<file path="src/rtl/nn_wb_csr_bridge.sv">
// Wishbone CSR front end for the NN inference core: operand bank, control and
// status registers, a launch/wait sequencer with timeout, and a result FIFO.
module nn_wb_csr_bridge #(
  parameter int          N_OPERANDS     = 6,
  parameter int          FIFO_DEPTH     = 8,
  parameter int          TIMEOUT_CYCLES = 1024,
  parameter logic [31:0] BASE_ADDR      = 32'h3000_0000
) (
  input  logic                      wb_clk_i,
  input  logic                      wb_rst_i,
  input  logic                      wbs_stb_i,
  input  logic                      wbs_cyc_i,
  input  logic                      wbs_we_i,
  input  logic [3:0]                wbs_sel_i,
  input  logic [31:0]               wbs_adr_i,
  input  logic [31:0]               wbs_dat_i,
  output logic                      wbs_ack_o,
  output logic [31:0]               wbs_dat_o,
  input  logic [37:0]               io_in,
  output logic [37:0]               io_out,
  output logic [37:0]               io_oeb,
  output logic [32*N_OPERANDS-1:0]  core_operands,
  output logic                      core_in_valid,
  input  logic [31:0]               core_result,
  input  logic                      core_out_valid
);

  localparam int AW = (FIFO_DEPTH > 1) ? $clog2(FIFO_DEPTH) : 1;
  localparam int CW = AW + 1;
  localparam int TW = (TIMEOUT_CYCLES > 1) ? $clog2(TIMEOUT_CYCLES) : 1;
  localparam logic [TW-1:0] TMO_LAST = TW'((TIMEOUT_CYCLES > 0) ? (TIMEOUT_CYCLES - 1) : 0);
  localparam logic [CW-1:0] FIFO_FULL_COUNT = CW'(FIFO_DEPTH);

  typedef enum logic [1:0] {
    ST_IDLE   = 2'd0,
    ST_LAUNCH = 2'd1,
    ST_WAIT   = 2'd2
  } state_t;

  state_t                        state;
  logic [TW-1:0]                 tmo_cnt;
  logic                          timeout_flag;
  logic                          overflow_flag;
  logic                          sw_en;
  logic [31:0]                   last_result;
  logic [N_OPERANDS-1:0][31:0]   operands;
  logic [31:0]                   fifo_mem [FIFO_DEPTH];
  logic [AW-1:0]                 wr_ptr;
  logic [AW-1:0]                 rd_ptr;
  logic [CW-1:0]                 fifo_count;
  logic [2:0]                    sw_sync;

  logic        in_window;
  logic        xfer;
  logic        wr_xfer;
  logic        rd_xfer;
  logic [9:0]  word;
  logic [9:0]  op_off;
  logic        is_op;
  logic        busy;
  logic        ctrl_wr;
  logic        start_wr;
  logic        clr_flags;
  logic        flush;
  logic        op_wr;
  logic        pop;
  logic        fifo_empty;
  logic        fifo_full;
  logic        sw_rise;
  logic        launch_req;
  logic        result_acc;
  logic        do_push;
  logic        overflow_evt;
  logic [31:0] status_word;
  logic [31:0] rd_data;
  logic        unused_bits;

  // Bus decode: a transfer is a fresh strobe inside our 4 KiB window; the
  // ack-low qualifier makes back-to-back strobes take every other cycle.
  assign in_window = (wbs_adr_i & 32'hFFFF_F000) == BASE_ADDR;
  assign xfer      = wbs_cyc_i & wbs_stb_i & ~wbs_ack_o & in_window;
  assign wr_xfer   = xfer & wbs_we_i;
  assign rd_xfer   = xfer & ~wbs_we_i;
  assign word      = wbs_adr_i[11:2];
  assign op_off    = word - 10'd4;
  assign is_op     = (word >= 10'd4) && (op_off < 10'(N_OPERANDS));

  assign busy       = (state != ST_IDLE);
  assign ctrl_wr    = wr_xfer & (word == 10'd0) & wbs_sel_i[0];
  assign start_wr   = ctrl_wr & wbs_dat_i[0];
  assign clr_flags  = ctrl_wr & wbs_dat_i[2];
  assign flush      = ctrl_wr & wbs_dat_i[3];
  assign op_wr      = wr_xfer & is_op & ~busy;

  assign fifo_empty = (fifo_count == '0);
  assign fifo_full  = (fifo_count == FIFO_FULL_COUNT);
  assign pop        = rd_xfer & (word == 10'd2) & ~fifo_empty;

  assign sw_rise    = sw_sync[1] & ~sw_sync[2];
  assign launch_req = start_wr | (sw_en & sw_rise);
  assign result_acc = (state == ST_WAIT) & core_out_valid;

  // A pop in the same cycle frees a slot, so a full FIFO still accepts the push.
  assign do_push      = result_acc & (~fifo_full | pop);
  assign overflow_evt = result_acc & fifo_full & ~pop;

  assign status_word = {16'h0, 8'(fifo_count), 3'b000, timeout_flag,
                        overflow_flag, fifo_full, fifo_empty, busy};

  assign core_operands = operands;
  assign io_out        = {6'h00, last_result};
  assign io_oeb        = {6'h3F, 32'h0};

  assign unused_bits = ^{io_in[37:33], io_in[31:0], wbs_adr_i[1:0]};

  // Read-data selection for the register addressed in the current transfer.
  always_comb begin
    rd_data = 32'h0;
    case (word)
      10'd0:   rd_data = {30'h0, sw_en, 1'b0};
      10'd1:   rd_data = status_word;
      10'd2:   rd_data = fifo_empty ? 32'h0 : fifo_mem[rd_ptr];
      10'd3:   rd_data = last_result;
      default: begin
        for (int i = 0; i < N_OPERANDS; i++) begin
          if (is_op && (op_off == 10'(i))) rd_data = operands[i];
        end
      end
    endcase
  end

  // Registered acknowledge; read data is only non-zero alongside a read ack.
  always_ff @(posedge wb_clk_i or posedge wb_rst_i) begin
    if (wb_rst_i) begin
      wbs_ack_o <= 1'b0;
      wbs_dat_o <= 32'h0;
    end else begin
      wbs_ack_o <= xfer;
      wbs_dat_o <= rd_xfer ? rd_data : 32'h0;
    end
  end

  // Switch input: two synchroniser flops followed by the edge-history flop.
  always_ff @(posedge wb_clk_i or posedge wb_rst_i) begin
    if (wb_rst_i) begin
      sw_sync <= 3'b000;
    end else begin
      sw_sync <= {sw_sync[1:0], io_in[32]};
    end
  end

  // The only persistent CTRL bit is the switch-launch enable.
  always_ff @(posedge wb_clk_i or posedge wb_rst_i) begin
    if (wb_rst_i) begin
      sw_en <= 1'b0;
    end else if (ctrl_wr) begin
      sw_en <= wbs_dat_i[1];
    end
  end

  // Operand bank with byte enables; frozen while the core is working.
  always_ff @(posedge wb_clk_i or posedge wb_rst_i) begin
    if (wb_rst_i) begin
      operands <= '0;
    end else begin
      for (int i = 0; i < N_OPERANDS; i++) begin
        for (int b = 0; b < 4; b++) begin
          if (op_wr && (op_off == 10'(i)) && wbs_sel_i[b]) begin
            operands[i][8*b +: 8] <= wbs_dat_i[8*b +: 8];
          end
        end
      end
    end
  end

  // Launch/wait sequencer; a timeout set in the same cycle as a clear wins.
  always_ff @(posedge wb_clk_i or posedge wb_rst_i) begin
    if (wb_rst_i) begin
      state         <= ST_IDLE;
      core_in_valid <= 1'b0;
      tmo_cnt       <= '0;
      timeout_flag  <= 1'b0;
    end else begin
      core_in_valid <= 1'b0;
      if (clr_flags) timeout_flag <= 1'b0;
      case (state)
        ST_IDLE: begin
          if (launch_req) begin
            state         <= ST_LAUNCH;
            core_in_valid <= 1'b1;
          end
        end
        ST_LAUNCH: begin
          state   <= ST_WAIT;
          tmo_cnt <= '0;
        end
        ST_WAIT: begin
          if (core_out_valid) begin
            state <= ST_IDLE;
          end else if ((TIMEOUT_CYCLES != 0) && (tmo_cnt == TMO_LAST)) begin
            state        <= ST_IDLE;
            timeout_flag <= 1'b1;
          end else begin
            tmo_cnt <= tmo_cnt + 1'b1;
          end
        end
        default: state <= ST_IDLE;
      endcase
    end
  end

  // FIFO pointers, occupancy and overflow flag; flush overrides push and pop.
  always_ff @(posedge wb_clk_i or posedge wb_rst_i) begin
    if (wb_rst_i) begin
      wr_ptr        <= '0;
      rd_ptr        <= '0;
      fifo_count    <= '0;
      overflow_flag <= 1'b0;
    end else begin
      if (clr_flags)    overflow_flag <= 1'b0;
      if (overflow_evt) overflow_flag <= 1'b1;
      if (flush) begin
        wr_ptr     <= '0;
        rd_ptr     <= '0;
        fifo_count <= '0;
      end else begin
        if (pop)     rd_ptr <= rd_ptr + 1'b1;
        if (do_push) wr_ptr <= wr_ptr + 1'b1;
        fifo_count <= fifo_count + CW'(do_push) - CW'(pop);
      end
    end
  end

  // FIFO storage; contents need no reset since occupancy gates every read.
  always_ff @(posedge wb_clk_i) begin
    if (do_push && !flush) fifo_mem[wr_ptr] <= core_result;
  end

  // Most recent accepted result, kept even when the FIFO drops it.
  always_ff @(posedge wb_clk_i or posedge wb_rst_i) begin
    if (wb_rst_i) begin
      last_result <= 32'h0;
    end else if (result_acc) begin
      last_result <= core_result;
    end
  end

endmodule

</file>
<file path="config.mk">
export PLATFORM = ihp-sg13g2
export DESIGN_NAME = nn_wb_csr_bridge
export DESIGN_NICKNAME = d
export VERILOG_FILES = /design/src/rtl/nn_wb_csr_bridge.sv
export SDC_FILE = /design/constraint.sdc
export NUM_CORES = 1
export LEC_CHECK = 0
export BUFFER_PORTS_ARGS = -buffer_cell sg13g2_buf_4
export CORE_MARGIN = 20
export CORE_UTILIZATION = 57
export DETAILED_ROUTE_END_ITERATION = 10
export HOLD_SLACK_MARGIN = 0.15
export PLACE_DENSITY = 0.83
export SYNTH_ARGS = -nofsm -noshare
export SYNTH_HDL_FRONTEND = slang
export SYNTH_SLANG_ARGS = --single-unit
</file>
<file path="constraint.sdc">
create_clock -name wb_clk_i -period 7.51 [get_ports wb_clk_i]
set_clock_uncertainty 0.1 [all_clocks]
set_input_delay 0.3755 -clock wb_clk_i [delete_from_list [all_inputs] [get_ports wb_clk_i]]
set_output_delay 0.3755 -clock wb_clk_i [all_outputs]
set_load 0.05 [all_outputs]
</file>
<file path="ihp-sg13g2_excerpts/config.mk">
# Some lines of ihp-sg13g2/config.mk
# A value set with ?= is a default, which the design's own settings replace.
export DONT_USE_CELLS += \
sg13g2_lgcp_1 \
sg13g2_sighold \
sg13g2_slgcp_1 \
sg13g2_dfrbp_2
export IO_PLACER_V ?= Metal2
export IO_PLACER_H ?= Metal3
export MIN_ROUTING_LAYER    ?= Metal2
export MAX_ROUTING_LAYER    ?= Metal5
</file>
<file path="ihp-sg13g2_excerpts/tech.lef">
# Some lines of ihp-sg13g2/lef/sg13g2_tech.lef
LAYER Metal1
  TYPE ROUTING ;
  DIRECTION HORIZONTAL ;
  PITCH 0.42 ;
  WIDTH 0.16 ;
END Metal1
LAYER Metal2
  TYPE ROUTING ;
  DIRECTION VERTICAL ;
  PITCH 0.48 ;
  WIDTH 0.20 ;
END Metal2
LAYER Metal3
  TYPE ROUTING ;
  DIRECTION HORIZONTAL ;
  PITCH 0.42 ;
  WIDTH 0.20 ;
END Metal3
LAYER Metal4
  TYPE ROUTING ;
  DIRECTION VERTICAL ;
  PITCH 0.48 ;
  WIDTH 0.20 ;
END Metal4
LAYER Metal5
  TYPE ROUTING ;
  DIRECTION HORIZONTAL ;
  PITCH 0.42 ;
  WIDTH 0.20 ;
END Metal5
# Some lines of ihp-sg13g2/lef/sg13g2_stdcell.lef
SITE CoreSite
  CLASS CORE ;
  SIZE 0.48 BY 3.78 ;
END CoreSite
</file>
<file path="ihp-sg13g2_excerpts/setRC.tcl">
# Some lines of ihp-sg13g2/setRC.tcl
# Resistance in kohm and capacitance in pF, per um of wire. Final timing uses extracted values instead.
set_layer_rc -layer Metal2 -resistance 2.53519E-03 -capacitance 1.69121E-04
set_layer_rc -layer Metal3 -resistance 1.54329E-03 -capacitance 1.82832E-04
set_layer_rc -layer Metal4 -resistance 6.31424E-04 -capacitance 1.66454E-04
set_layer_rc -layer Metal5 -resistance 6.84051E-04 -capacitance 8.57431E-05
set_wire_rc -signal -resistance 2.07259E-03 -capacitance 1.73072E-04
set_wire_rc -clock -resistance 2.48603E-03 -capacitance 1.44812E-04
</file>
<file path="ihp-sg13g2_excerpts/cells.lib">
/* Parts of the Liberty data used for synthesis and timing (excerpt, values as in the source).
   Cells: for some kinds of gate, the type with the most total area after synthesis (run 1). Some
   cells of the worst setup path after layout (run 1) are included. Some of that path's arcs have
   their delay table, with only the index points near the path's slews and loads. Where several
   tables fit an arc's edges, the slowest sets its delay; tables that set no delay on this path are
   left out. Further tables are examples, with their first few index points only. Everything else is
   left out. */
/* ihp-sg13g2/lib/sg13g2_stdcell_typ_1p20V_25C.lib */
library (sg13g2_stdcell_typ_1p20V_25C) {
  delay_model : table_lookup;
  capacitive_load_unit (1,pf);
  leakage_power_unit : "1pW";
  time_unit : "1ns";
  voltage_unit : "1V";
  nom_temperature : 25;
  nom_voltage : 1.2;
  operating_conditions (sg13g2_stdcell_typ_1p20V_25C) {
    process : 1;
    temperature : 25;
    voltage : 1.2;
  }
  power_lut_template (POWER_7x7ds1) {
    variable_1 : input_transition_time;
    variable_2 : total_output_net_capacitance;
  }
  lu_table_template (TIMING_DELAY_7x7ds1) {
    variable_1 : input_net_transition;
    variable_2 : total_output_net_capacitance;
  }
  power_lut_template (passive_POWER_7x1ds1) {
    variable_1 : input_transition_time;
  }
  cell (sg13g2_a22oi_1) {
    area : 10.8486;
    cell_leakage_power : 138.865;
    pin (Y) {
      direction : "output";
      function : "!((A1*A2)+(B1*B2))";
    }
    pin (A1) {
      direction : "input";
      capacitance : 0.00310361;
    }
    pin (A2) {
      direction : "input";
      capacitance : 0.00309569;
    }
    pin (B1) {
      direction : "input";
      capacitance : 0.00303787;
    }
    pin (B2) {
      direction : "input";
      capacitance : 0.00301539;
    }
  }
  cell (sg13g2_buf_1) {
    area : 7.2576;
    cell_leakage_power : 110.317;
    pin (X) {
      direction : "output";
      function : "A";
      timing () {
        related_pin : "A";
        timing_sense : positive_unate;
        timing_type : combinational;
        cell_rise (TIMING_DELAY_7x7ds1) {
          index_1 ("0.174, 0.3294, 0.6408, 1.263");
          index_2 ("0.039, 0.0648, 0.108, 0.18");
          values ( \
            "0.214343, 0.286279, 0.406452, 0.606907", \
            "0.246186, 0.317797, 0.437829, 0.63809", \
            "0.292117, 0.363637, 0.483223, 0.683356", \
            "0.358203, 0.429152, 0.5489, 0.747993" \
          );
        }
      }
    }
    pin (A) {
      direction : "input";
      capacitance : 0.00226339;
    }
  }
  cell (sg13g2_buf_4) {
    area : 14.5152;
    pin (X) {
      direction : "output";
      function : "A";
      timing () {
        related_pin : "A";
        timing_sense : positive_unate;
        timing_type : combinational;
        cell_fall (TIMING_DELAY_7x7ds1) {
          index_1 ("0.0186, 0.0966");
          index_2 ("0.001, 0.0936");
          values ( \
            "0.0624446, 0.126646", \
            "0.0998451, 0.165055" \
          );
        }
      }
    }
    pin (A) {
      direction : "input";
      capacitance : 0.00370215;
    }
  }
  cell (sg13g2_dfrbpq_1) {
    area : 48.9888;
    cell_leakage_power : 510.516;
    pin (Q) {
      direction : "output";
      function : "IQ";
    }
    pin (CLK) {
      direction : "input";
      capacitance : 0.00276968;
      internal_power () {
        rise_power (passive_POWER_7x1ds1) {
          index_1 ("0.0186, 0.0966, 0.174");
          values ( \
            "0.0110468, 0.0106605, 0.0106869" \
          );
        }
      }
    }
    pin (D) {
      direction : "input";
      capacitance : 0.00141962;
    }
    pin (RESET_B) {
      direction : "input";
      capacitance : 0.00508666;
    }
    ff (IQ,IQN) {
      clear : "RESET_B'";
      clocked_on : "CLK";
      next_state : "D";
    }
  }
  cell (sg13g2_mux2_1) {
    area : 18.144;
    cell_leakage_power : 246.339;
    pin (X) {
      direction : "output";
      function : "(!S*A0)+(S*A1)";
      timing () {
        related_pin : "S";
        timing_sense : negative_unate;
        timing_type : combinational;
        when : "(A0 * !A1)";
        cell_fall (TIMING_DELAY_7x7ds1) {
          index_1 ("0.174, 0.3294, 0.6408");
          index_2 ("0.001, 0.0234, 0.039");
          values ( \
            "0.193266, 0.259153, 0.295551", \
            "0.223782, 0.289763, 0.326061", \
            "0.268417, 0.334422, 0.370815" \
          );
        }
      }
      internal_power () {
        related_pin : "S";
        rise_power (POWER_7x7ds1) {
          index_1 ("0.0186, 0.0966, 0.174");
          index_2 ("0.001, 0.0234");
          values ( \
            "0.00907677, 0.00945737", \
            "0.00898543, 0.00934673", \
            "0.00895423, 0.00924473" \
          );
        }
      }
    }
    pin (A0) {
      direction : "input";
      capacitance : 0.00278055;
    }
    pin (A1) {
      direction : "input";
      capacitance : 0.00288461;
    }
    pin (S) {
      direction : "input";
      capacitance : 0.00505031;
    }
  }
  cell (sg13g2_nand4_1) {
    area : 10.8864;
    pin (Y) {
      direction : "output";
      function : "!(A*B*C*D)";
      timing () {
        related_pin : "A";
        timing_sense : negative_unate;
        timing_type : combinational;
        cell_fall (TIMING_DELAY_7x7ds1) {
          index_1 ("0.6408, 1.263");
          index_2 ("0.001, 0.0234");
          values ( \
            "0.166688, 0.458366", \
            "0.222943, 0.598115" \
          );
        }
      }
    }
    pin (A) {
      direction : "input";
      capacitance : 0.00287103;
    }
    pin (B) {
      direction : "input";
      capacitance : 0.00301034;
    }
    pin (C) {
      direction : "input";
      capacitance : 0.00302907;
    }
    pin (D) {
      direction : "input";
      capacitance : 0.00299934;
    }
  }
  cell (sg13g2_nor4_1) {
    area : 10.8864;
    pin (Y) {
      direction : "output";
      function : "!(A+B+C+D)";
      timing () {
        related_pin : "B";
        timing_sense : negative_unate;
        timing_type : combinational;
        cell_rise (TIMING_DELAY_7x7ds1) {
          index_1 ("0.0186, 0.0966");
          index_2 ("0.039, 0.0648");
          values ( \
            "0.561058, 0.863887", \
            "0.587948, 0.891238" \
          );
        }
      }
    }
    pin (A) {
      direction : "input";
      capacitance : 0.00298675;
    }
    pin (B) {
      direction : "input";
      capacitance : 0.003003;
    }
    pin (C) {
      direction : "input";
      capacitance : 0.00297233;
    }
    pin (D) {
      direction : "input";
      capacitance : 0.00283259;
    }
  }
  cell (sg13g2_o21ai_1) {
    area : 9.072;
    pin (Y) {
      direction : "output";
      function : "!((A1+A2)*B1)";
      timing () {
        related_pin : "A1";
        timing_sense : negative_unate;
        timing_type : combinational;
        cell_fall (TIMING_DELAY_7x7ds1) {
          index_1 ("0.0966, 0.174");
          index_2 ("0.0234, 0.039, 0.0648");
          values ( \
            "0.176555, 0.241735, 0.348663", \
            "0.206298, 0.274053, 0.382101" \
          );
        }
      }
    }
    pin (A1) {
      direction : "input";
      capacitance : 0.00337155;
    }
    pin (A2) {
      direction : "input";
      capacitance : 0.0033406;
    }
    pin (B1) {
      direction : "input";
      capacitance : 0.00320963;
    }
  }
}
</file>
Word level (Yosys, flattened, before mapping)
Memory sizes are Yosys's and may differ from the RTL's.
Cells that the tools add are included.
- add/sub/neg operators: 6
- order comparisons: 2
- eq/ne operators: 17
- muxes and demuxes: 31
- bitwise operators: 29
- reductions and logical operators: 50
- operator list (kind ; number):
    2-to-1 mux 32 bit ; 8
    one-hot mux 32 bit (4 select lines) ; 1
    == test 10 x 2 -> 1 bit (second input constant) ; 4
    logical AND 1 bit ; 38
    bitwise AND 1 bit ; 20
    == test 10 x 1 -> 1 bit (second input constant) ; 2
    == test 10 x 3 -> 1 bit (second input constant) ; 2
    == test 20 x 18 -> 1 bit (second input constant) ; 1
    zero test 10 bit ; 2
    2-to-1 mux 10 bit ; 2
    one-hot mux 10 bit (2 select lines) ; 1
    2-to-1 mux 3 bit ; 4
    adder 10 x 1 -> 10 bit (second input constant) ; 1
    == test 10 bit (second input constant) ; 1
    greater-or-equal comparator 10 x 3 -> 1 bit (second input constant) ; 1
    < comparator 10 x 3 -> 1 bit (second input constant) ; 1
    2-to-1 mux 1 bit ; 10
    nonzero test 2 bit ; 5
    subtractor 10 x 3 -> 10 bit (second input constant) ; 1
    inverter 1 bit ; 7
    adder 3 x 1 -> 3 bit (second input constant) ; 2
    2-to-1 mux 2 bit ; 3
    != test 2 bit (second input constant) ; 3
    one-hot mux 2 bit (3 select lines) ; 1
    other kinds (13) ; 14
- bits in registers: 286
- memory bits (writable): 256
- input bits: 144
- output and inout bits: 302
- word-level logic and storage cells: 173
- memories: 1
- memories (name ; words ; bits a word ; read ports ; clocked after Yosys merged registers in ; wr ports ; line ; source):
    fifo_mem ; 8 ; 32 ; 1 ; 0 ; 1 ; 47 ; logic [31:0] fifo_mem [FIFO_DEPTH];

Longest topological paths before layout
Gate-level depths: netlist (run 1).
- depth in word-level cells: 12
- mapped depth: 11
- depth with buffers taken out: 6

Least setup slack after synthesis (run 1)
OpenSTA, ideal clock, no wires.
- path type: input -> register
- start point: input port wbs_adr_i[4]
- end point: memory fifo_mem[1][10]
- setup time: 0.118 ns
- arrival: 1.665 ns
- data required time: 7.292 ns
- path slack: 5.628 ns
- cell stages on the path: 10
- path buffers: 4
- cells stage by stage: buf_8 nor4_2 nand4_1 nor4_2 o21ai_1 buf_4 or4_1 buf_8 buf_16 mux2_1
- cells in the longest elaborated chain, start to end: 8
- elaborated cells on any way between the ends: 13
- classes of those cells: eq/ne: 1; mux: 2; bitwise: 7; reduce/logical: 3
- ends and longest elaborated chain (item ; line ; source):
    from (decl) ; 15 ; input logic [31:0] wbs_adr_i,
    == test 10 x 2 -> 1 bit / zero test 10 bit (equally long branches) ; 97, 89 ;
    bitwise AND 1 bit (on tied branches) (2 in a row) ; 97, 89 ;
    bitwise OR 1 bit / bitwise AND 1 bit (equally long branches) ; 104, 92 ;
    bitwise AND 1 bit / zero test 1 bit (equally long branches) ; 104, 236 ;
    logical AND 1 bit (*) ; 236 ; if (do_push && !flush) fifo_mem[wr_ptr] <= core_result;
    2-to-1 mux 1 bit (*) ; 236 ;
    2-to-1 mux 1 bit (implied by the code) (*) ; 236 ;
    to (decl) ; 47 ;
Every way passes the cells marked *; elsewhere a longest branch is shown, timed or not.

Worst setup path in the final report (run 1)
- start point: input port wbs_adr_i[9]
- end point: memory fifo_mem[3][25]
Same word-level chain as after synthesis.

Use of the excerpt's cells after synthesis (run 1)
- instances and area (cell ; number ; area of all instances (um2)):
    dfrbpq_1 ; 542 ; 26551.9
    mux2_1 ; 557 ; 10106.2
    buf_1 ; 208 ; 1509.6
    a22oi_1 ; 65 ; 705.2
    o21ai_1 ; 23 ; 208.7
    nand4_1 ; 18 ; 196.0
    nor4_1 ; 13 ; 141.5
    buf_4 ; 5 ; 72.6
    other types (26) ; 477 ; 6880.2
    total ; 1908 ; 46371.8

Cell delays on the worst setup path of the routed design (run 1)
Extracted parasitics: loads include the wires, and delays are computed at the effective capacitance, not at the whole load.
- path type: input -> register
- arrival at the input port: 0.3755 ns
- arc by arc (cell ; timing arc ; edge in and out ; wire delay to the input (ns) ; input transition (ns) ; fanout ; load (pF) ; arc delay (ns)):
    buf_4 ; A -> X ; fall -> fall ; 0.0001 ; 0.0001 ; 4 ; 0.0199 ; 0.0665
    nor4_1 ; B -> Y ; fall -> rise ; 0.0003 ; 0.0286 ; 8 ; 0.0566 ; 0.7698
    nand4_1 ; A -> Y ; rise -> fall ; 0.0030 ; 0.9678 ; 2 ; 0.0108 ; 0.3433
    nor4_2 ; D -> Y ; fall -> rise ; 0.0001 ; 0.2793 ; 1 ; 0.0045 ; 0.1448
    o21ai_1 ; A1 -> Y ; rise -> fall ; 0.0000 ; 0.1317 ; 5 ; 0.0362 ; 0.2437
    buf_1 ; A -> X ; fall -> fall ; 0.0011 ; 0.2257 ; 8 ; 0.0381 ; 0.2064
    nor4_1 ; C -> Y ; fall -> rise ; 0.0004 ; 0.1244 ; 8 ; 0.0563 ; 0.7862
    buf_1 ; A -> X ; rise -> rise ; 0.0015 ; 0.9637 ; 8 ; 0.0707 ; 0.4127
    buf_1 ; A -> X ; rise -> rise ; 0.0026 ; 0.2939 ; 7 ; 0.0618 ; 0.3011
    mux2_1 ; S -> X ; rise -> fall ; 0.0014 ; 0.2562 ; 1 ; 0.0064 ; 0.2252
- arrival: 3.8858 ns
- data required time: 7.6098 ns
- path slack: 3.7240 ns

==> run metrics, run 1 <==
initial antenna violation count=0; CTS tree=built; min Tclk post-route=approximately 3.8 ns; setup tns final=0 ns; core footprint=between 70,000 and 80,000 sq um; CTS Sinks=around 540; leading area contributor after synthesis=dfrbpq_1; crit path DAT=around 4 ns; max frequency=around 0.26 GHz; max-fanout violation count=1; Tap Cells=0; Netlist cell types=34; vias in the first global route=18,300; CP endpoint kind=register; #FFs+latches synth=around 540; Clock Path Buffers=3; Most used DFF post-synth=dfrbpq_1; drt total wl=around 110 mm; Yosys warning total=1; DR vias=between 15,000 and 20,000; CTS Hold Bufs=67; final setup vio count=0; Worst Hold Class=reg -> reg; Chip Width=approximately 330 microns; leakage power=roughly 1900 nW; Internal=5.97 mW; register share of total power=0.567; drt initial violations=about 1,200; Initial Util=0.582; critical path peak fanout=8; VDD IR max=~0.0021 V; vias per inst=around 6.7; Crit. Startpoint=wbs_adr_i[9]; die area=about 110,000 sq um; outcome=complete, but fails checks; Synth top area share=0.573; largest net degree at the start of global routing=17; CP Launch Type=input port; drt pass-1 iters=5; Synth area leaders=dfrbpq_1, mux2_1, mux4_1; area taken by multi-input logic gates=approximately 17,000 sq um; max-slew violation count=0; Worst-Skew Late Latency=0.33 ns; P per Cell Area=122 nW/um^2; ant diodes=0; total gr overflow=0; routability cong.=0.651; # rows=74; I/O pins=446; IO Port Bufs=between 300 and 400; Max Cap Viol=0; cell count after synthesis=roughly 1,900; failing checks=fanout limit; P&R area growth vs syn=25.1%; DRC violations left=0; sequential share of the synthesized area=0.573; Layout fillers=around 2,900; gr usage total=0.133; Resize count post-CTS=0; DIE HEIGHT=325 microns; # H-tree levels=4; first-pass GRT wire length=160 mm; clk slew on worst S/H paths=around 0.020 ns; Clock Power Share=0.392; RSZ-0062 raised after global routing=no; reg2reg setup slack=roughly 4.3 ns; Slew HR=0.539; logic gate share of total power=0.041; register area=between 20,000 and 30,000 sq um; switching share of power=0.157; synthesized area per cell=between 20 and 25 sq um; Final Hold Violating Endpoints=0; DP HPWL=83.4 mm; final worst path period share=0.504; Switching Power=approximately 1.1 mW; Critical R2R Launch=wbs_ack_o; synthesized area=46,400 sq um; DR WL/cell=about 42 microns; CTS root buf=buf_16; DRT antenna net count=0; Setup Fix Bufs, Post-CTS=0; tightest hold margin=about 0.20 ns; share of cells above drive strength 1=0.175; WS Path Type=in -> reg; CP required=about 7.6 ns; CTS buffer count=85; Worst-Margin Slew=about 1.2 ns; Total Nets Final=approximately 2,800; Hold Path Origin=tmo_cnt[9]
critical path, stage by stage:
cell,delay [ns]
buf_4,0.07
nor4_1,0.77
nand4_1,0.34
nor4_2,0.14
o21ai_1,0.24
buf_1,0.21
nor4_1,0.79
buf_1,0.41
buf_1,0.30
mux2_1,0.23
power groups by stage:
stage | clock [mW] | sequential (mW) | combinational, mW
2_1_floorplan | 0 | 4.09 | 0.143
3_3_place_gp | 0 | 4.05 | 0.249
3_5_place_dp | 0 | 4.05 | 0.255
4_1_cts | 2.76 | 4.02 | 0.280
5_1_grt | 2.87 | 4.03 | 0.306
6_report | 2.78 | 4.02 | 0.289
kinds of logic after synthesis:
group | count (synthesis) | share of synthesized area
xor gates and xnor gates | 9 | 0.00282
buffers and inverters | 295 | 0.0616
AOI/OAI and AO/OA | 160 | 0.0370
and+or+nand+nor | 277 | 0.0536
DFF | 542 | 0.573
other | 2 | 0.000313
muxes | 623 | 0.272
cell usage after synthesis (all sizes together) (5+ instances only):
cell    number
a21o         6
a21oi       43
a221oi      23
a22oi       65
and2        13
and4         5
buf        271
dfrbpq     542
inv         24
mux2       557
mux4        66
nand2       71
nand2b      18
nand3       23
nand4       18
nor2        58
nor2b       17
nor3        17
nor4        18
o21ai       23
or2          6
or4          6
xor2         6
layer usage:
metal / up-vias / GRT usage / wire length (microns)
Metal2: 8648 / 0.328 / 56500
Metal4: 6 / 0.00545 / 4730
Metal5: - / 0 / 27
Metal1: 8482 / - / -
Metal3: 635 / 0.211 / 49300
placed cells by master, fill, tap and decap left out, drive strengths merged, types with 25 or more instances in the layout:
master,count
a22oi,65
inv,25
dfrbpq,542
nor2,58
mux2,557
tiehi,262
tielo,38
mux4,66
dlygate4sd3,68
a21oi,43
nand2,71
buf,654
worst paths after layout:
check	endpoint	depth (start not counted)
setup / recovery	fifo_mem[3][25]	10
hold / removal	tmo_cnt[9]	2
setup reg to reg	fifo_mem[3][25]	9
hold reg to reg	tmo_cnt[9]	2
max in group asynchronous	wbs_dat_o[15]	10
min in group asynchronous	core_operands[30]	3
sequential cells by signal (all words and copies together) (netlist names):
signal,cells
rd_ptr,3
sw_sync,3
wr_ptr,3
state,2
timeout_flag,1
fifo_mem,256
core_in_valid,1
core_operands,192
wbs_ack_o,1
tmo_cnt,10
sw_en,1
last_result,32
overflow_flag,1
wbs_dat_o,32
fifo_count,4
stage by stage:
| stage | utilization | area (sq um) | setup slack, ns | power [mW] | instances |
|---|---|---|---|---|---|
| finish | 0.728 | 58000 | 3.72 | 7.09 | 2658 |
| floorplan | - | 48500 | 2.00 | 4.23 | 2206 |
| detailed placement | 0.659 | 52500 | 3.45 | 4.31 | 2492 |
| global placement | 0.659 | 52500 | 3.56 | 4.30 | 2492 |
| CTS | 0.728 | 58000 | 3.79 | 7.06 | 2657 |
| global route | 0.728 | 58000 | 3.60 | 7.20 | 2658 |
layout make-up:
class	count	share of cell area
Clock inverter	1	0.000125
Clock buffer	97	0.0759
Sequential cell	542	0.458
Multi-Input combinational cell	1069	0.292
Inverter	24	0.00225
Timing Repair Buffer	625	0.134
Tie cell	300	0.0375
No activity file was read; power rests on OpenSTA's default activity.
==> run 2, diff against run 1 <==
==> constraint.sdc (replaced) <==
create_clock -name wb_clk_i -period 3.6 [get_ports wb_clk_i]
set_clock_uncertainty 0.1 [all_clocks]
set_input_delay 0.18 -clock wb_clk_i [delete_from_list [all_inputs] [get_ports wb_clk_i]]
set_output_delay 0.18 -clock wb_clk_i [all_outputs]
set_load 0.05 [all_outputs]
==> run 2 against run 1 <==
Compared with the run above: the flow still finishes with violations (fanout limit); clock-buffer cell count stayed put; via count is 1.1% higher; core utilization grew 0.35 points; critical path depth rose by 2; non-clock buffer count grew 24; power increased by 110%; largest cell class unchanged.
==> run metrics, run 2 (synthesis gave the netlist of run 1 again) <==
initial antenna violation count=0; leading cell type in the layout, fill and taps excluded=mux2_1; outcome=complete, but fails checks; DP HPWL=around 83 mm; failing checks=fanout limit; max frequency=roughly 0.28 GHz; CP required=3.70 ns; Metal3 Wirelength=49.0 mm; Worst Reg-to-Reg Cells=8; CTS Sinks=about 540; first-pass GRT wire length=160 mm; DR vias=18,000; final cell count without fillers=2,682; P per Cell Area=roughly 250 nW/um^2; max-slew violation count=0; CTS buffer count=between 80 and 90; Metal4 WL=5.92 mm; max-fanout violation count=1; drt total wl=around 110 mm; logic gate share of total power=0.041; final worst path period share=0.989; share of cells above drive strength 1=0.176; Clock Power Share=0.392; Largest Register=fifo_mem; switching share of power=0.157; Tap Cells=0; WS Path Type=in -> reg; I/O pins=446; Switching Power=between 2 and 2.5 mW; DIE HEIGHT=between 300 and 400 microns; Slew HR=0.634; Internal=between 10 and 15 mW; P&R area growth vs syn=25.7%; Worst Hold Class=reg -> reg; DRT antenna net count=0; Worst-Margin Slew=~0.92 ns; Worst-Skew Late Latency=between 0.3 and 0.4 ns; final setup vio count=0; die area=between 100,000 and 150,000 sq um; critical path peak fanout=8; ant diodes=0; CP Launch Type=input port; register share of total power=0.568; largest net degree at the start of global routing=17; core footprint=79,600 sq um; Critical R2R Launch=wbs_ack_o; Critical Path Stages=12; hold path depth=2; Initial Util=0.582; CP endpoint kind=register; drt initial violations=approximately 1,400; Total Nets Final=~2,800; VDD IR max=between 0.004 and 0.005 V; Max Cap Viol=0; crit path DAT=between 3 and 4 ns; max reg flops=256; vias per inst=6.70; cell mode on critical path=dlygate4sd3_1; clk slew on worst S/H paths=approximately 0.03 ns; most frequent cells in the layout=mux2_1, dfrbpq_1, buf_4; vias in the first global route=18,400; total gr overflow=0; CP peak stage delay=about 0.61 ns; drt pass-1 iters=5; leakage power=between 1500 and 2000 nW; WL Metal2=approximately 55 mm; Tot Pwr=roughly 15 mW; RSZ-0062 raised after global routing=no; DR WL/cell=41.2 microns; min Tclk post-route=between 3 and 4 ns; DRC violations left=0; Clock Path Buffers=3; CTS tree=built; CP Buf/Inv Count=6; Crit. Startpoint=wbs_adr_i[17]; setup tns final=0 ns; Hold Path Origin=timeout_flag; IO Port Bufs=about 360; Placed Instances=2,507; CP max stage cell=nor2_1; final core utilization=0.732; # rows=74; Final Hold Violating Endpoints=0; reg2reg setup slack=between 0.7 and 0.8 ns; worst path cell trace=dlygate4sd3_1 > buf_4 > nor4_2 > dlygate4sd3_1 > nand2_1 > dlygate4sd3_1 > nor3_1 > dlygate4sd3_1 > buf_1 > nand3_1 > nor2_1 > mux2_1; routability cong.=about 0.65; CP top delay family=buffers and inverters; CTS root buf=buf_16; # H-tree levels=4; Chip Width=roughly 330 microns; gr usage total=0.133
-- run 2: cell types whose count changed in the layout (fill, tap and decap cells not counted) --
cell | before | now
nor4_1 | 13 | 12
inv_1 | 24 | 23
nor4_2 | 5 | 6
dlygate4sd3_1 | 68 | 77
buf_2 | 0 | 4
inv_2 | 1 | 2
buf_1 | 195 | 206
-- run 2: cell type report --
class | count | area (sq um)
Multi-Input combinational cell | 1069 | 17000
Clock buffer | 97 | 4400
Inverter | 24 | 132
Tie cell | 300 | 2180
Sequential cell | 542 | 26600
Fill cell | 2866 | 21300
Clock inverter | 1 | 7.26
Timing Repair Buffer | 649 | 8040
-- run 2: path summary, 6_finish.rpt --
| check | to |
|---|---|
| max | core_operands[60] |
| min | timeout_flag |
| max reg2reg | core_operands[60] |
| min reg2reg | timeout_flag |
| max in group asynchronous | wbs_dat_o[14] |
| min in group asynchronous | sw_sync[0] |
-- run 2: metal layers --
layer	track usage	up-vias	part of all wire
Metal5	0	-	0.0010
Metal4	0.00765	16	0.054
Metal3	0.210	743	0.44
Metal2	0.328	8689	0.50
Metal1	-	8523	-
-- run 2: through the flow --
step	setup slack (ns)	hold slack, ns	area, sq um
finish	0.0411	0.193	58300
CTS	0.0353	0.158	58300
global route	0.0297	0.209	58300
detailed placement	0.889	0.110	52600
floorplan	0.673	0.0836	48500
global placement	0.962	0.0977	52600
-- run 2: timing repair --
item | in CTS | in global routing
setup buffers | 0 | 0
endpoints found under the setup margin | 0 | 113
hold buffers | 77 | 0
gates resized for setup | 0 | 1
endpoints found under the hold margin | 461 | 0
-- run 2: power groups by stage --
stage	clock, mW	sequential (mW)	combinational, mW
2_1_floorplan	0	8.50	0.298
3_3_place_gp	0	8.45	0.518
3_5_place_dp	0	8.45	0.531
4_1_cts	5.75	8.39	0.589
5_1_grt	5.98	8.40	0.642
6_report	5.79	8.39	0.605
-- run 2: tightest hold or removal path: stages (launching register included) --
cell      delay (ns)
dfrbpq_1        0.18
nand2_1         0.04
nand2_1         0.04
==> run 3, diff against run 2 <==
--- a/config.mk
+++ b/config.mk
@@ -7,7 +7,8 @@
 export LEC_CHECK = 0
 export BUFFER_PORTS_ARGS = -buffer_cell sg13g2_buf_4
 export CORE_MARGIN = 20
-export CORE_UTILIZATION = 57
+export CORE_UTILIZATION = 58
+export CTS_BUF_LIST = sg13g2_buf_2 sg13g2_buf_4 sg13g2_buf_8
 export DETAILED_ROUTE_END_ITERATION = 10
 export HOLD_SLACK_MARGIN = 0.15
 export PLACE_DENSITY = 0.83
==> run 3 against run 2 <==
Compared with the run above: the run still ends with fanout limit unresolved; flip-flop and latch count did not move; power shrank 16%; die area down 1.5%; via count decreased by 3.3%; worst setup slack better by 0.58 ns; clock power down 40%; combinational power is 1% lower; critical path type is now reg -> reg; critical endpoint is now fifo_mem[3][11]; largest power group unchanged.
==> run metrics, run 3 (synthesis gave the netlist of run 1 again) <==
outcome=complete, but fails checks; failing checks=fanout limit; CP required=between 3 and 4 ns; Final Hold Violating Endpoints=0; max-slew violation count=0; CTS tree=built; clk slew on worst S/H paths=~0.030 ns; Total Nets Final=2,818; vias per inst=6.47; WS Path Type=reg -> reg; Max Cap Viol=0; DRC violations left=0; P per Cell Area=222 nW/um^2; min Tclk post-route=around 3.0 ns; drt initial violations=around 1,100; CTS Sinks=between 500 and 600; design area=56,200 sq um; DR WL/cell=39.4 microns; Tap Cells=0; WL Metal2=53.6 mm; # H-tree levels=4; Worst-Margin Slew=between 1 and 1.5 ns; critical path peak fanout=8; Largest Register=fifo_mem; leakage power=1880 nW; share of cells above drive strength 1=0.177; final setup vio count=0; final core utilization=0.711; VDD IR max=about 0.004 V; max frequency=0.335 GHz; first-pass GRT wire length=about 150 mm; die area=~100,000 sq um; final cell count without fillers=between 2,000 and 3,000; Metal4 WL=slightly above 5 mm; Area after DPL=around 53,000 sq um; setup tns final=0 ns; most frequent cells in the layout=mux2_1, dfrbpq_1, buf_4; DR vias=between 15,000 and 20,000; CP endpoint kind=register; Worst-Skew Late Latency=0.35 ns; drt total wl=about 110 mm; crit path DAT=just over 3 ns; IO Port Bufs=between 300 and 400; Resize count post-CTS=0; initial antenna violation count=0; DIE HEIGHT=around 320 microns; leading cell type in the layout, fill and taps excluded=mux2_1; CTS buffer count=85; DP HPWL=roughly 83 mm; largest net degree at the start of global routing=17; CTS root buf=buf_8; max-fanout violation count=1; DRT antenna net count=0; RSZ-0062 raised after global routing=no; Clock Path Buffers=3; # rows=74; final worst path period share=0.829; core footprint=~79,000 sq um; ant diodes=0; total gr overflow=0; vias in the first global route=18,300; Slew HR=0.547; routability cong.=between 0.4 and 0.5; Chip Width=roughly 320 microns; Metal3 Wirelength=~47 mm; tightest hold margin=roughly 0.2 ns; drt pass-1 iters=5; P&R area growth vs syn=21.1%; I/O pins=approximately 450; Placed Instances=2,514; Worst Hold Class=in -> reg; gr usage total=0.129; max reg flops=256; CP Launch Type=register; Initial Util=0.587
[run 3: final cells by class]
class	instances	area [sq um]
repair buffers	652	8050
multi-input cells	1069	17000
inverters	24	132
flip-flops and latches	542	26600
fillers	3145	22800
clock buffers	97	2290
tie cells	300	2180
clock inverters	1	7.26
[run 3: power breakdown]
part	total, mW	internal [mW]	switching (mW)
Sequential	8.37	8.29	0.0756
Combinational	0.599	0.242	0.356
Clock	3.50	1.98	1.52
Total	12.5	10.5	1.95
[run 3: critical path: stages, from the launching register on]
cell,delay (ns)
dfrbpq_1,0.22
nor2_1,0.09
nand4_1,0.36
nor4_2,0.20
o21ai_1,0.27
nor4_1,0.95
buf_1,0.44
mux2_1,0.23
[run 3: routing by layer]
layer   global-route usage  up-vias  part of all wire
Metal1                   -     8538                 -
Metal3               0.206      567              0.45
Metal2               0.316     8264              0.51
Metal4             0.00732        8             0.048
Metal5                   0        -           0.00049
[run 3: timing repair]
action	CTS	global route
hold buffers	73	0
endpoints found under the hold margin	501	0
setup buffers	0	0
[run 3: through the flow]
step | setup slack, ns | power [mW]
floorplan | 0.673 | 8.80
global placement | 0.512 | 8.96
detailed placement | 0.413 | 8.98
CTS | 0.666 | 12.4
global route | 0.426 | 12.7
finish | 0.617 | 12.5
[run 3: worst paths after layout]
kind	start	endpoint	slack (ns)	cells past startpoint
worst min-delay path	wbs_adr_i[7]	wbs_dat_o[1]	0.20	5
min in group asynchronous	wb_rst_i	core_operands[150]	0.52	4
worst max-delay path	wbs_ack_o	fifo_mem[3][11]	0.62	7
max in group asynchronous	wb_rst_i	last_result[10]	1.91	7
worst max register to register	wbs_ack_o	fifo_mem[3][11]	0.62	7
worst min register to register	tmo_cnt[9]	tmo_cnt[9]	0.21	2
